**config.mk**
```make
export PLATFORM = asap7
export DESIGN_NAME = dl_fifo
export DESIGN_NICKNAME = d
export VERILOG_FILES = /design/src/rtl/dl_pkg.sv /design/src/rtl/dl_counter.sv /design/src/rtl/dl_fifo.sv
export SDC_FILE = /design/constraint.sdc
export NUM_CORES = 1
export LEC_CHECK = 0
export BUFFER_PORTS_ARGS = -buffer_cell BUFx2_ASAP7_75t_R
export CAP_MARGIN = 40
export CORE_UTILIZATION = 40
export CORNER = BC
export CTS_CLUSTER_DIAMETER = 50
export DETAILED_ROUTE_END_ITERATION = 10
export PLACE_DENSITY = 0.69
export SKIP_CTS_REPAIR_TIMING = 1
export SLEW_MARGIN = 20
export SYNTH_ARGS = -nofsm -noshare
export SYNTH_HDL_FRONTEND = slang
export SYNTH_SLANG_ARGS = --single-unit
```
**constraint.sdc**
```tcl
# times in ps, capacitances in fF
create_clock -name clk -period 250 [get_ports clk]
set_clock_uncertainty 10 [all_clocks]
set_input_delay 0 -clock clk [delete_from_list [all_inputs] [get_ports clk]]
set_output_delay 0 -clock clk [all_outputs]
set_load 5 [all_outputs]
```
**src/rtl/dl_pkg.sv**
```systemverilog
// Shared helpers for the dl_ family of queue blocks.
`ifndef DL_PKG_SV
`define DL_PKG_SV

package dl_pkg;

    // Pointer and occupancy width: index bits plus one wrap bit.
    function automatic int ptr_width(input int depth);
        return $clog2(depth) + 1;
    endfunction

endpackage

`endif

```
**src/rtl/dl_counter.sv**
```systemverilog
// Free-running wrap counter with enable; used for the FIFO read and write pointers.
`ifndef DL_COUNTER_SV
`define DL_COUNTER_SV

module dl_counter #(
    parameter int WIDTH = 3
) (
    input  logic             clk,
    input  logic             rst_n,
    input  logic             en,
    output logic [WIDTH-1:0] value
);

    always_ff @(posedge clk or negedge rst_n) begin
        if (!rst_n) begin
            value <= '0;
        end else if (en) begin
            value <= value + WIDTH'(1);
        end
    end

endmodule

`endif

```
**src/rtl/dl_fifo.sv**
```systemverilog
// Show-ahead synchronous FIFO with registered overflow/underflow pulses.
`ifndef DL_FIFO_SV
`define DL_FIFO_SV

module dl_fifo
    import dl_pkg::*;
#(
    parameter int NUM_BITS = 1,
    parameter int DEPTH    = 4
) (
    input  logic                           clk,
    input  logic                           rst_n,
    input  logic                           push,
    input  logic [NUM_BITS-1:0]            push_data,
    input  logic                           pop,
    output logic [NUM_BITS-1:0]            pop_data,
    output logic                           full,
    output logic                           empty,
    output logic [ptr_width(DEPTH)-1:0]    count,
    output logic                           overflow,
    output logic                           underflow
);

    localparam int PW = ptr_width(DEPTH);
    localparam int AW = PW - 1;

    logic [NUM_BITS-1:0] mem [DEPTH];
    logic [PW-1:0]       wr_ptr;
    logic [PW-1:0]       rd_ptr;
    logic                do_push;
    logic                do_pop;

    // Occupancy is the pointer distance; the wrap bit keeps full and empty distinct.
    assign count = wr_ptr - rd_ptr;
    assign full  = (count == PW'(DEPTH));
    assign empty = (count == '0);

    assign do_pop  = pop & ~empty;
    assign do_push = push & (~full | do_pop);

    assign pop_data = empty ? '0 : mem[rd_ptr[AW-1:0]];

    dl_counter #(.WIDTH(PW)) u_wr_ptr (
        .clk   (clk),
        .rst_n (rst_n),
        .en    (do_push),
        .value (wr_ptr)
    );

    dl_counter #(.WIDTH(PW)) u_rd_ptr (
        .clk   (clk),
        .rst_n (rst_n),
        .en    (do_pop),
        .value (rd_ptr)
    );

    // Storage is deliberately not reset; empty masks any stale entry.
    always_ff @(posedge clk) begin
        if (do_push) begin
            mem[wr_ptr[AW-1:0]] <= push_data;
        end
    end

    always_ff @(posedge clk or negedge rst_n) begin
        if (!rst_n) begin
            overflow  <= 1'b0;
            underflow <= 1'b0;
        end else begin
            overflow  <= push & ~do_push;
            underflow <= pop & ~do_pop;
        end
    end

endmodule

`endif

```
==> metrics.txt, run 1 <==
# TYPE chip_impl_metric gauge
chip_impl_metric{name="maxClockFrequency",unit="GHz"} 4.119
chip_impl_metric{name="drive_gt1_share",unit="%"} 45.05
chip_impl_metric{name="htree_levels",unit=""} 1
chip_impl_metric{name="number_of_global_route_vias_before_repair",unit=""} 663
chip_impl_metric{name="timing.critical_path.required",unit="ps"} 240
chip_impl_metric{name="tightestPinTransition",unit="ps"} 46.96
chip_impl_metric{name="first_iter_violations",unit=""} 9
chip_impl_metric{name="floorplan.die.width",unit="um"} 7.119
chip_impl_metric{name="detailroute.via_count",unit=""} 757
chip_impl_metric{name="synth.yosys.seq_area_share",unit="%"} 40.06
chip_impl_metric{name="numPortBuffers",unit=""} 12
chip_impl_metric{name="crit_arrival",unit="ps"} 233
chip_impl_info{name="run_status",value="finished clean"} 1
chip_impl_metric{name="groute.usage.overall",unit="%"} 4.738
chip_impl_info{name="hold_path.class",value="in2async"} 1
chip_impl_metric{name="layout.filler_cells",unit=""} 135
chip_impl_info{name="setup.worst_path.start_class",value="register"} 1
chip_impl_metric{name="placer_s_final_routability_congestion_estimate",unit=""} 0.4705
chip_impl_metric{name="insertion_delay_to_the_later_sink_of_the_worst_skew_pair",unit="ps"} 31
chip_impl_metric{name="finalSetupViolations",unit=""} 0
chip_impl_metric{name="seq_area",unit="sq um"} 4.199
chip_impl_metric{name="yosysWarningCount",unit=""} 1
chip_impl_info{name="grt_setup_unrepaired",value="no"} 1
chip_impl_metric{name="timing.setup.tns",unit="ps"} 0
chip_impl_metric{name="report.final.slew_viol_count",unit=""} 0
chip_impl_info{name="type_of_element_capturing_the_critical_path",value="output port"} 1
chip_impl_metric{name="maximum_number_of_pins_on_one_net_before_global_route_repair",unit=""} 11
chip_impl_metric{name="final.setup.worst_slack",unit="ps"} 7.221
chip_impl_metric{name="num-nets-final",unit=""} 118
chip_impl_metric{name="maxCapViolCount",unit=""} 0
chip_impl_metric{name="syn2layout_area_growth",unit="%"} 36.16
chip_impl_metric{name="rrSetupSlack",unit="ps"} 17
chip_impl_metric{name="core_area",unit="sq um"} 24.67
chip_impl_metric{name="num_io_pins",unit=""} 13
chip_impl_metric{name="grt_overflow",unit=""} 0
chip_impl_metric{name="finalCriticalPeriod",unit="ps"} 242.8
chip_impl_info{name="clock_tree.root_cell",value="BUFx2"} 1
chip_impl_metric{name="path_max_fanout",unit=""} 10
chip_impl_metric{name="ant_diodes",unit=""} 0
chip_impl_metric{name="multi_input_area",unit="sq um"} 5.424
chip_impl_metric{name="route.final.wire_length",unit="um"} 182
chip_impl_metric{name="die_boundary_height",unit="um"} 7.119
chip_impl_info{name="cts_tree",value="done"} 1
chip_impl_metric{name="grt_pass1_wl",unit="um"} 301
chip_impl_metric{name="mappedNetlistArea",unit="sq um"} 10.48
chip_impl_metric{name="worst_hold_slack",unit="ps"} 0.07662
chip_impl_metric{name="final.period_utilization",unit="%"} 97.11
chip_impl_metric{name="tritoncts.num_buffers",unit=""} 3
chip_impl_metric{name="dr.pass1.iters",unit=""} 2
chip_impl_metric{name="synth.lib_cells_used.distinct",unit=""} 23
chip_impl_metric{name="rows",unit=""} 18
chip_impl_metric{name="synth_area_per_cell",unit="sq um"} 0.1476
chip_impl_metric{name="worst_case_headroom_to_the_max_slew_limit",unit="%"} 85.33
chip_impl_info{name="critical_path_class",value="reg2out"} 1
chip_impl_metric{name="antenna_left",unit=""} 0
chip_impl_metric{name="initial_utilization",unit="%"} 42.49
chip_impl_metric{name="total_of_flip_flops_plus_latches_after_synthesis",unit=""} 12
chip_impl_metric{name="vias_per_cell",unit=""} 5.150
chip_impl_metric{name="dp_slack",unit="ps"} 13.03
chip_impl_metric{name="cts.path.max_buffers",unit=""} 2
chip_impl_metric{name="hold_viol_final",unit=""} 0
chip_impl_metric{name="route.detailed.wl_per_inst",unit="um"} 1.238
chip_impl_metric{name="post_synth_inst_count",unit=""} 71
chip_impl_metric{name="route.detailed.drc",unit=""} 0
chip_impl_metric{name="die_area",unit="sq um"} 50.68
chip_impl_metric{name="clkSinkCount",unit=""} 12
chip_impl_metric{name="detailed_place_hpwl",unit="um"} 136.5
chip_impl_metric{name="worstRegToRegCells",unit=""} 8
chip_impl_metric{name="worst_setup_hold_path_clk_slew",unit="ps"} 19
==> Yosys cell counts (all sizes together) <==
cell | number | area, sq um
AND2 | 1 | 0.08748
AND3 | 3 | 0.2770
AO21 | 5 | 0.4374
AOI21 | 4 | 0.4666
AOI211 | 5 | 0.8748
BUF | 3 | 0.3353
DFFASRHQN | 8 | 3.033
DFFHQN | 4 | 1.166
FA | 1 | 0.2041
INV | 11 | 0.4811
NAND2 | 4 | 0.3499
NOR2 | 2 | 0.1750
OA21 | 1 | 0.1021
OA211 | 4 | 0.4666
OA22 | 1 | 0.1458
OR3 | 4 | 0.3499
TIEHI | 1 | 0.04374
XNOR2 | 8 | 1.327
XOR2 | 1 | 0.1604
==> placed cells by master, fill, tap and decap left out, types with 3 or more instances in the layout <==
master and instances:
INVx1 11, AOI211x1 5, DFFASRHQNx1 8, OA211x2 4
OR3x1 4, TIEHIx1 8, XNOR2x2 5, BUFx2 28
BUFx3 7, AOI21x1 4, XNOR2x1 3, AO21x1 5
DFFHQNx1 4, NAND2x1 4
==> per-stage QoR <==
stage	util (%)	cell area [sq um]	std cells
floorplan	-	10.79	78
global placement	52.31	12.90	129
detailed placement	52.31	12.90	129
CTS	53.66	13.24	133
global route	57.86	14.27	147
finish	57.86	14.27	147
==> flip-flops by register name, indices dropped and copies added (netlist names) <==
signal and cells:
mem 4, u_rd_ptr.value 3, u_wr_ptr.value 3, overflow 1, underflow 1
==> logic make-up after synthesis <==
group	Yosys count	share of synthesized area, %
xor gates and xnor gates	9	14.19
AOI/OAI and AO/OA	20	23.78
and+or+nand+nor	14	11.82
adders and majority gates	1	1.947
DFF	12	40.06
other	1	0.4172
buffers and inverters	14	7.789
==> worst paths after layout <==
kind / end / startpoint
worst max-delay path: count[2] / u_rd_ptr.value[0]
worst min-delay path: u_wr_ptr.value[2] / rst_n
worst max register to register: overflow / u_rd_ptr.value[0]
worst min register to register: mem[2] / mem[2]
max in group asynchronous: u_wr_ptr.value[0] / rst_n
min in group clk: u_wr_ptr.value[1] / push
==> critical path, cell delays in order, from the launching register on <==
cell	delay, ps
DFFASRHQNx1	44
INVx1	14
NAND2x1	12
FAx1	23
XNOR2x1	23
XNOR2x2	38
BUFx3	24
BUFx2	22
==> layout make-up <==
type	count	share of cell area [%]
Sequential cell	12	29.42
Tie cell	8	2.451
Multi-Input combinational cell	44	38.00
Inverter	11	3.371
Tap cell	36	7.354
Clock buffer	4	2.349
Timing Repair Buffer	32	17.06
==> per-layer routing <==
metal  wire (um)  vias up  GRT usage [%]
M7             0        -              0
M6             0        0              0
M5            11        0          2.560
M4             9       13          2.003
M3            91       27          8.868
M2            69      417          9.894
M1             -      300              -
Power of run 1 is left out: the tool's default activity adds up to more than one toggle a clock period on the data nets, which glitch-free logic cannot reach.
==> run 2, diff against run 1 <==
--- a/config.mk
+++ b/config.mk
@@ -7,11 +7,13 @@
 export LEC_CHECK = 0
 export BUFFER_PORTS_ARGS = -buffer_cell BUFx2_ASAP7_75t_R
 export CAP_MARGIN = 40
-export CORE_UTILIZATION = 40
+export CORE_ASPECT_RATIO = 0.9
+export CORE_UTILIZATION = 28
 export CORNER = BC
+export CTS_BUF_LIST = BUFx8_ASAP7_75t_R
 export CTS_CLUSTER_DIAMETER = 50
 export DETAILED_ROUTE_END_ITERATION = 10
-export PLACE_DENSITY = 0.69
+export PLACE_DENSITY = 0.54
 export SKIP_CTS_REPAIR_TIMING = 1
 export SLEW_MARGIN = 20
 export SYNTH_ARGS = -nofsm -noshare
==> metrics.txt, run 2 (synthesis gave the netlist of run 1 again) <==
# TYPE chip_impl_metric gauge
chip_impl_info{name="run_status",value="finished with violations"} 1
chip_impl_info{name="failing_checks",value="hold timing"} 1
chip_impl_metric{name="worst_case_headroom_to_the_max_slew_limit",unit="%"} 87.15
chip_impl_metric{name="clkSinkCount",unit=""} 12
chip_impl_info{name="clock_tree.root_cell",value="BUFx8"} 1
chip_impl_metric{name="drive_gt1_share",unit="%"} 44.04
chip_impl_metric{name="initial_utilization",unit="%"} 29.02
chip_impl_metric{name="tritoncts.num_buffers",unit=""} 3
chip_impl_info{name="critical_path.cell_chain",value="INVx1 -> NAND2x1 -> FAx1 -> XNOR2x1 -> XNOR2x2 -> BUFx3 -> BUFx2"} 1
chip_impl_info{name="worst_path_dominant_cell_family",value="buffers and inverters"} 1
chip_impl_metric{name="floorplan.die.width",unit="um"} 8.449
chip_impl_info{name="hold_path_end",value="mem[3]"} 1
chip_impl_metric{name="maximum_number_of_pins_on_one_net_before_global_route_repair",unit=""} 12
chip_impl_metric{name="route.detailed.wl_per_inst",unit="um"} 1.179
chip_impl_info{name="timing.critical_path.slowest_stage_cell",value="DFFASRHQNx1"} 1
chip_impl_metric{name="hold-path-cell-count",unit=""} 5
chip_impl_metric{name="detailroute.via_count",unit=""} 743
chip_impl_metric{name="detailed_place_hpwl",unit="um"} 134.3
chip_impl_metric{name="dr.pass1.iters",unit=""} 3
chip_impl_metric{name="route.detailed.drc",unit=""} 0
chip_impl_metric{name="finalSetupViolations",unit=""} 0
chip_impl_metric{name="worst_setup_hold_path_clk_slew",unit="ps"} 9
chip_impl_metric{name="tightestPinTransition",unit="ps"} 41.11
chip_impl_metric{name="timing.critical_path.required",unit="ps"} 240
chip_impl_metric{name="numPortBuffers",unit=""} 12
chip_impl_metric{name="maxCapViolCount",unit=""} 0
chip_impl_metric{name="grt_pass1_wl",unit="um"} 302
chip_impl_metric{name="placer_s_final_routability_congestion_estimate",unit=""} 0.4772
chip_impl_metric{name="die_boundary_height",unit="um"} 7.804
chip_impl_metric{name="vias_per_cell",unit=""} 4.921
chip_impl_metric{name="path_max_fanout",unit=""} 11
chip_impl_metric{name="ant_diodes",unit=""} 0
chip_impl_metric{name="antenna_left",unit=""} 0
chip_impl_info{name="type_of_element_capturing_the_critical_path",value="output port"} 1
chip_impl_metric{name="route.final.wire_length",unit="um"} 178
chip_impl_metric{name="htree_levels",unit=""} 1
chip_impl_metric{name="multi_input_area",unit="sq um"} 5.424
chip_impl_metric{name="syn2layout_area_growth",unit="%"} 39.78
chip_impl_info{name="hold_path.class",value="in2reg"} 1
chip_impl_info{name="layout.cells.most_common_list",value="24 x BUFx2, 11 x INVx1, 8 x DFFASRHQNx1, 8 x TIEHIx1, 6 x BUFx3"} 1
chip_impl_metric{name="worstRegToRegCells",unit=""} 6
chip_impl_metric{name="num-nets-final",unit=""} 116
chip_impl_info{name="grt_setup_unrepaired",value="no"} 1
chip_impl_metric{name="first_iter_violations",unit=""} 16
chip_impl_info{name="timing.hold.worst.start",value="push_data"} 1
chip_impl_metric{name="finish.utilization",unit="%"} 40.56
chip_impl_metric{name="insertion_delay_to_the_later_sink_of_the_worst_skew_pair",unit="ps"} 32
chip_impl_metric{name="largest_register_ff_count",unit=""} 4
chip_impl_metric{name="worst_hold_slack",unit="ps"} -0.5709
chip_impl_metric{name="groute.usage.overall",unit="%"} 3.722
chip_impl_info{name="r2r_start",value="u_rd_ptr.value[0]"} 1
chip_impl_metric{name="hold_viol_final",unit=""} 2
chip_impl_metric{name="maxClockFrequency",unit="GHz"} 4.201
chip_impl_info{name="regToRegEndpoint",value="u_wr_ptr.value[2]"} 1
chip_impl_metric{name="seq_area",unit="sq um"} 4.199
chip_impl_metric{name="layout.filler_cells",unit=""} 193
chip_impl_metric{name="rows",unit=""} 21
chip_impl_metric{name="timing.setup.tns",unit="ps"} 0
chip_impl_info{name="critical_path_class",value="reg2out"} 1
chip_impl_metric{name="report.final.slew_viol_count",unit=""} 0
chip_impl_metric{name="final.setup.worst_slack",unit="ps"} 11.96
chip_impl_metric{name="final.period_utilization",unit="%"} 95.22
chip_impl_metric{name="grt_overflow",unit=""} 0
chip_impl_metric{name="core_area",unit="sq um"} 36.13
chip_impl_metric{name="timing.critical_path.buf_inv",unit=""} 3
chip_impl_info{name="mostFrequentLayoutCell",value="BUFx2"} 1
chip_impl_metric{name="critical-path-max-stage-delay",unit="ps"} 42
chip_impl_info{name="setup.worst_path.start_class",value="register"} 1
chip_impl_metric{name="rrSetupSlack",unit="ps"} 25
chip_impl_metric{name="num_io_pins",unit=""} 13
chip_impl_info{name="cts_tree",value="done"} 1
chip_impl_metric{name="finalCriticalPeriod",unit="ps"} 238.0
chip_impl_metric{name="cts.path.max_buffers",unit=""} 2
chip_impl_metric{name="crit_arrival",unit="ps"} 228
chip_impl_metric{name="number_of_global_route_vias_before_repair",unit=""} 704
chip_impl_metric{name="dp_slack",unit="ps"} 25.56
chip_impl_metric{name="die_area",unit="sq um"} 65.94
[run 2: cell count changes in the layout (fill, tap and decap cells not counted)]
cell / change
BUFx3: -1
BUFx8: +4
BUFx4f: -1
BUFx2: -4
[run 2: routing by layer]
metal	track usage [%]	vias to the layer above	wire length (um)
M1	-	296	-
M2	8.246	402	70
M3	6.269	36	82
M4	1.997	9	17
M5	2.115	0	7
M6	0	0	0
M7	0	-	0
[run 2: worst reg2reg max path: stages, from the launching register on]
cell and delay (ps):
DFFASRHQNx1 42, INVx1 13, NAND2x1 13, FAx1 40, AND3x2 42, AO21x1 26, XOR2x2 27
[run 2: cell type report]
type | count | share of cell area, %
inverter | 11 | 3.284
clock buffer | 4 | 4.776
tie | 8 | 2.388
timing repair buffer | 30 | 15.52
multi-input combinational | 44 | 37.01
tap | 42 | 8.358
sequential | 12 | 28.66
[run 2: stage by stage]
stage | instance area, sq um | cells
floorplan | 10.79 | 78
global placement | 13.08 | 135
detailed placement | 13.08 | 135
CTS | 13.78 | 139
global route | 14.65 | 151
finish | 14.65 | 151
[run 2: worst max-delay path by stage]
stage,start,endpoint,slack [ps],cells past startpoint
CTS,u_rd_ptr.value[0],count[2],10,7
finish,u_rd_ptr.value[0],count[2],12,7
global route,u_rd_ptr.value[0],count[2],4,7
detailed placement,u_rd_ptr.value[0],u_wr_ptr.value[2],26,6
floorplan,u_rd_ptr.value[0],u_wr_ptr.value[0],2,7
global placement,u_rd_ptr.value[0],u_wr_ptr.value[2],27,7
Power of run 2 is left out for the same reason.
==> run 3, diff against run 2 <==
--- a/config.mk
+++ b/config.mk
@@ -13,7 +13,8 @@
 export CTS_BUF_LIST = BUFx8_ASAP7_75t_R
 export CTS_CLUSTER_DIAMETER = 50
 export DETAILED_ROUTE_END_ITERATION = 10
-export PLACE_DENSITY = 0.54
+export PLACE_DENSITY = 0.56
+export REMOVE_ABC_BUFFERS = 1
 export SKIP_CTS_REPAIR_TIMING = 1
 export SLEW_MARGIN = 20
 export SYNTH_ARGS = -nofsm -noshare
==> metrics.txt, run 3 (synthesis gave the netlist of run 1 again) <==
# TYPE chip_impl_metric gauge
chip_impl_metric{name="m2_usage",unit="%"} 8.980
chip_impl_metric{name="insertion_delay_to_the_later_sink_of_the_worst_skew_pair",unit="ps"} 33
chip_impl_metric{name="tritoncts.num_buffers",unit=""} 3
chip_impl_metric{name="cts.path.max_buffers",unit=""} 2
chip_impl_metric{name="maxClockFrequency",unit="GHz"} 4.270
chip_impl_info{name="clock_tree.root_cell",value="BUFx8"} 1
chip_impl_metric{name="post-place-cells",unit=""} 134
chip_impl_metric{name="rows",unit=""} 21
chip_impl_info{name="layout.cells.most_common_list",value="23 x BUFx2, 12 x INVx1, 8 x DFFASRHQNx1, 8 x TIEHIx1, 6 x BUFx3"} 1
chip_impl_metric{name="detailroute.via_count",unit=""} 724
chip_impl_metric{name="vias_per_cell",unit=""} 4.827
chip_impl_metric{name="groute.usage.overall",unit="%"} 3.743
chip_impl_metric{name="numPortBuffers",unit=""} 12
chip_impl_metric{name="num-nets-final",unit=""} 115
chip_impl_metric{name="placer_s_final_routability_congestion_estimate",unit=""} 0.4681
chip_impl_metric{name="final.period_utilization",unit="%"} 93.68
chip_impl_metric{name="first_iter_violations",unit=""} 13
chip_impl_metric{name="maximum_number_of_pins_on_one_net_before_global_route_repair",unit=""} 13
chip_impl_metric{name="clkSinkCount",unit=""} 12
chip_impl_metric{name="timing.critical_path.required",unit="ps"} 240
chip_impl_info{name="setup.worst_path.start_class",value="register"} 1
chip_impl_metric{name="hold-path-cell-count",unit=""} 4
chip_impl_metric{name="seq_area",unit="sq um"} 4.199
chip_impl_metric{name="antenna_left",unit=""} 0
chip_impl_info{name="hold_path.class",value="in2reg"} 1
chip_impl_metric{name="route.final.wire_length",unit="um"} 176
chip_impl_metric{name="die_boundary_height",unit="um"} 7.804
chip_impl_metric{name="number_of_global_route_vias_before_repair",unit=""} 656
chip_impl_metric{name="grt_util_m3",unit="%"} 6.269
chip_impl_info{name="critical_path_class",value="reg2out"} 1
chip_impl_metric{name="tightestPinTransition",unit="ps"} 37.86
chip_impl_info{name="run_status",value="finished with violations"} 1
chip_impl_info{name="timing.critical_path.slowest_stage_cell",value="DFFASRHQNx1"} 1
chip_impl_metric{name="route.detailed.wl_per_inst",unit="um"} 1.173
chip_impl_metric{name="worstRegToRegCells",unit=""} 7
chip_impl_info{name="type_of_element_capturing_the_critical_path",value="output port"} 1
chip_impl_metric{name="path_max_fanout",unit=""} 12
chip_impl_info{name="grt_setup_unrepaired",value="no"} 1
chip_impl_metric{name="grt_pass1_wl",unit="um"} 303
chip_impl_metric{name="gr_m4_demand_resource",unit="%"} 2.384
chip_impl_metric{name="core_area",unit="sq um"} 36.13
chip_impl_metric{name="layout.filler_cells",unit=""} 182
chip_impl_metric{name="report.final.slew_viol_count",unit=""} 0
chip_impl_metric{name="num_io_pins",unit=""} 13
chip_impl_metric{name="multi_input_area",unit="sq um"} 5.424
chip_impl_metric{name="worst_hold_slack",unit="ps"} -0.6833
chip_impl_info{name="r2r_start",value="u_rd_ptr.value[0]"} 1
chip_impl_info{name="busiest_metal_layer_after_global_routing",value="M2"} 1
chip_impl_metric{name="finalCriticalPeriod",unit="ps"} 234.2
chip_impl_metric{name="rrSetupSlack",unit="ps"} 21
chip_impl_metric{name="worst_setup_hold_path_clk_slew",unit="ps"} 10
chip_impl_metric{name="initial_utilization",unit="%"} 29.02
chip_impl_info{name="timing.hold.worst.start",value="pop"} 1
chip_impl_metric{name="htree_levels",unit=""} 1
chip_impl_metric{name="floorplan.die.width",unit="um"} 8.449
chip_impl_metric{name="critical-path-max-stage-delay",unit="ps"} 42
chip_impl_metric{name="largest_register_ff_count",unit=""} 4
chip_impl_metric{name="dr.pass1.iters",unit=""} 3
chip_impl_metric{name="ant_diodes",unit=""} 0
chip_impl_metric{name="worst_case_headroom_to_the_max_slew_limit",unit="%"} 88.17
chip_impl_info{name="cts_tree",value="done"} 1
chip_impl_info{name="worstSetupStartpoint",value="u_rd_ptr.value[0]"} 1
chip_impl_metric{name="detailed_place_hpwl",unit="um"} 143.6
chip_impl_metric{name="grt_overflow",unit=""} 0
chip_impl_metric{name="maxCapViolCount",unit=""} 0
chip_impl_metric{name="crit_arrival",unit="ps"} 224
chip_impl_info{name="critical_path.cell_chain",value="INVx1 -> NAND2x1 -> FAx1 -> XNOR2x1 -> XNOR2x2 -> OA22x2 -> BUFx2"} 1
chip_impl_metric{name="drive_gt1_share",unit="%"} 42.59
chip_impl_info{name="mostFrequentLayoutCell",value="BUFx2"} 1
chip_impl_metric{name="syn2layout_area_growth",unit="%"} 37.83
chip_impl_metric{name="hold_viol_final",unit=""} 1
chip_impl_metric{name="route.detailed.drc",unit=""} 0
chip_impl_metric{name="finalSetupViolations",unit=""} 0
chip_impl_metric{name="die_area",unit="sq um"} 65.94
chip_impl_metric{name="layout_cells_excl_fill",unit=""} 150
chip_impl_info{name="failing_checks",value="hold timing"} 1
-- run 3: metrics by stage --
| step | utilization [%] | setup TNS, ps | setup WS [ps] | hold WS, ps | cell area, sq um |
|---|---|---|---|---|---|
| after floorplan | - | -6.214 | -6.214 | -26.90 | 10.45 |
| after global placement | 35.96 | 0 | 7.702 | -5.075 | 12.99 |
| after detailed placement | 35.96 | 0 | 4.180 | -5.115 | 12.99 |
| after CTS | 37.53 | -0.4162 | -0.4162 | -44.62 | 13.56 |
| after global routing | 39.99 | 0 | 7.722 | -0.01843 | 14.45 |
| final | 39.99 | 0 | 15.80 | -0.6833 | 14.45 |
-- run 3: final cells by class --
type | count | share of cell area [%]
clock buffer | 3 | 3.633
clock inverter | 1 | 0.3027
inverter | 11 | 3.330
multi-input combinational | 44 | 37.54
sequential | 12 | 29.06
tap | 42 | 8.476
tie | 8 | 2.422
timing repair buffer | 29 | 15.24
-- run 3: worst paths after layout --
path / to
worst max-delay path: pop_data
worst min-delay path: underflow
worst max register to register: u_wr_ptr.value[2]
worst min register to register: mem[3]
max in group asynchronous: u_wr_ptr.value[0]
min in group asynchronous: u_rd_ptr.value[0]
-- run 3: metal layers --
metal | routed length, um | share of wire (%) | up-vias
M3 | 82 | 47 | 30
M1 | - | - | 293
M2 | 73 | 41 | 396
M6 | 0 | 0 | 0
M7 | 0 | 0 | -
M5 | 4 | 2.3 | 0
M4 | 16 | 9.1 | 5
-- run 3: worst max-delay path: cells and delay by family (launching register included) --
family	cells	cell delay [ps]
adder cells (fa/ha/maj)	1	22
flip-flops	1	42
buffers and inverters	2	32
XOR/XNOR	2	60
AO/OA/AOI/OAI	1	22
AND/OR/NAND/NOR	1	11
Power of run 3 is left out for the same reason.
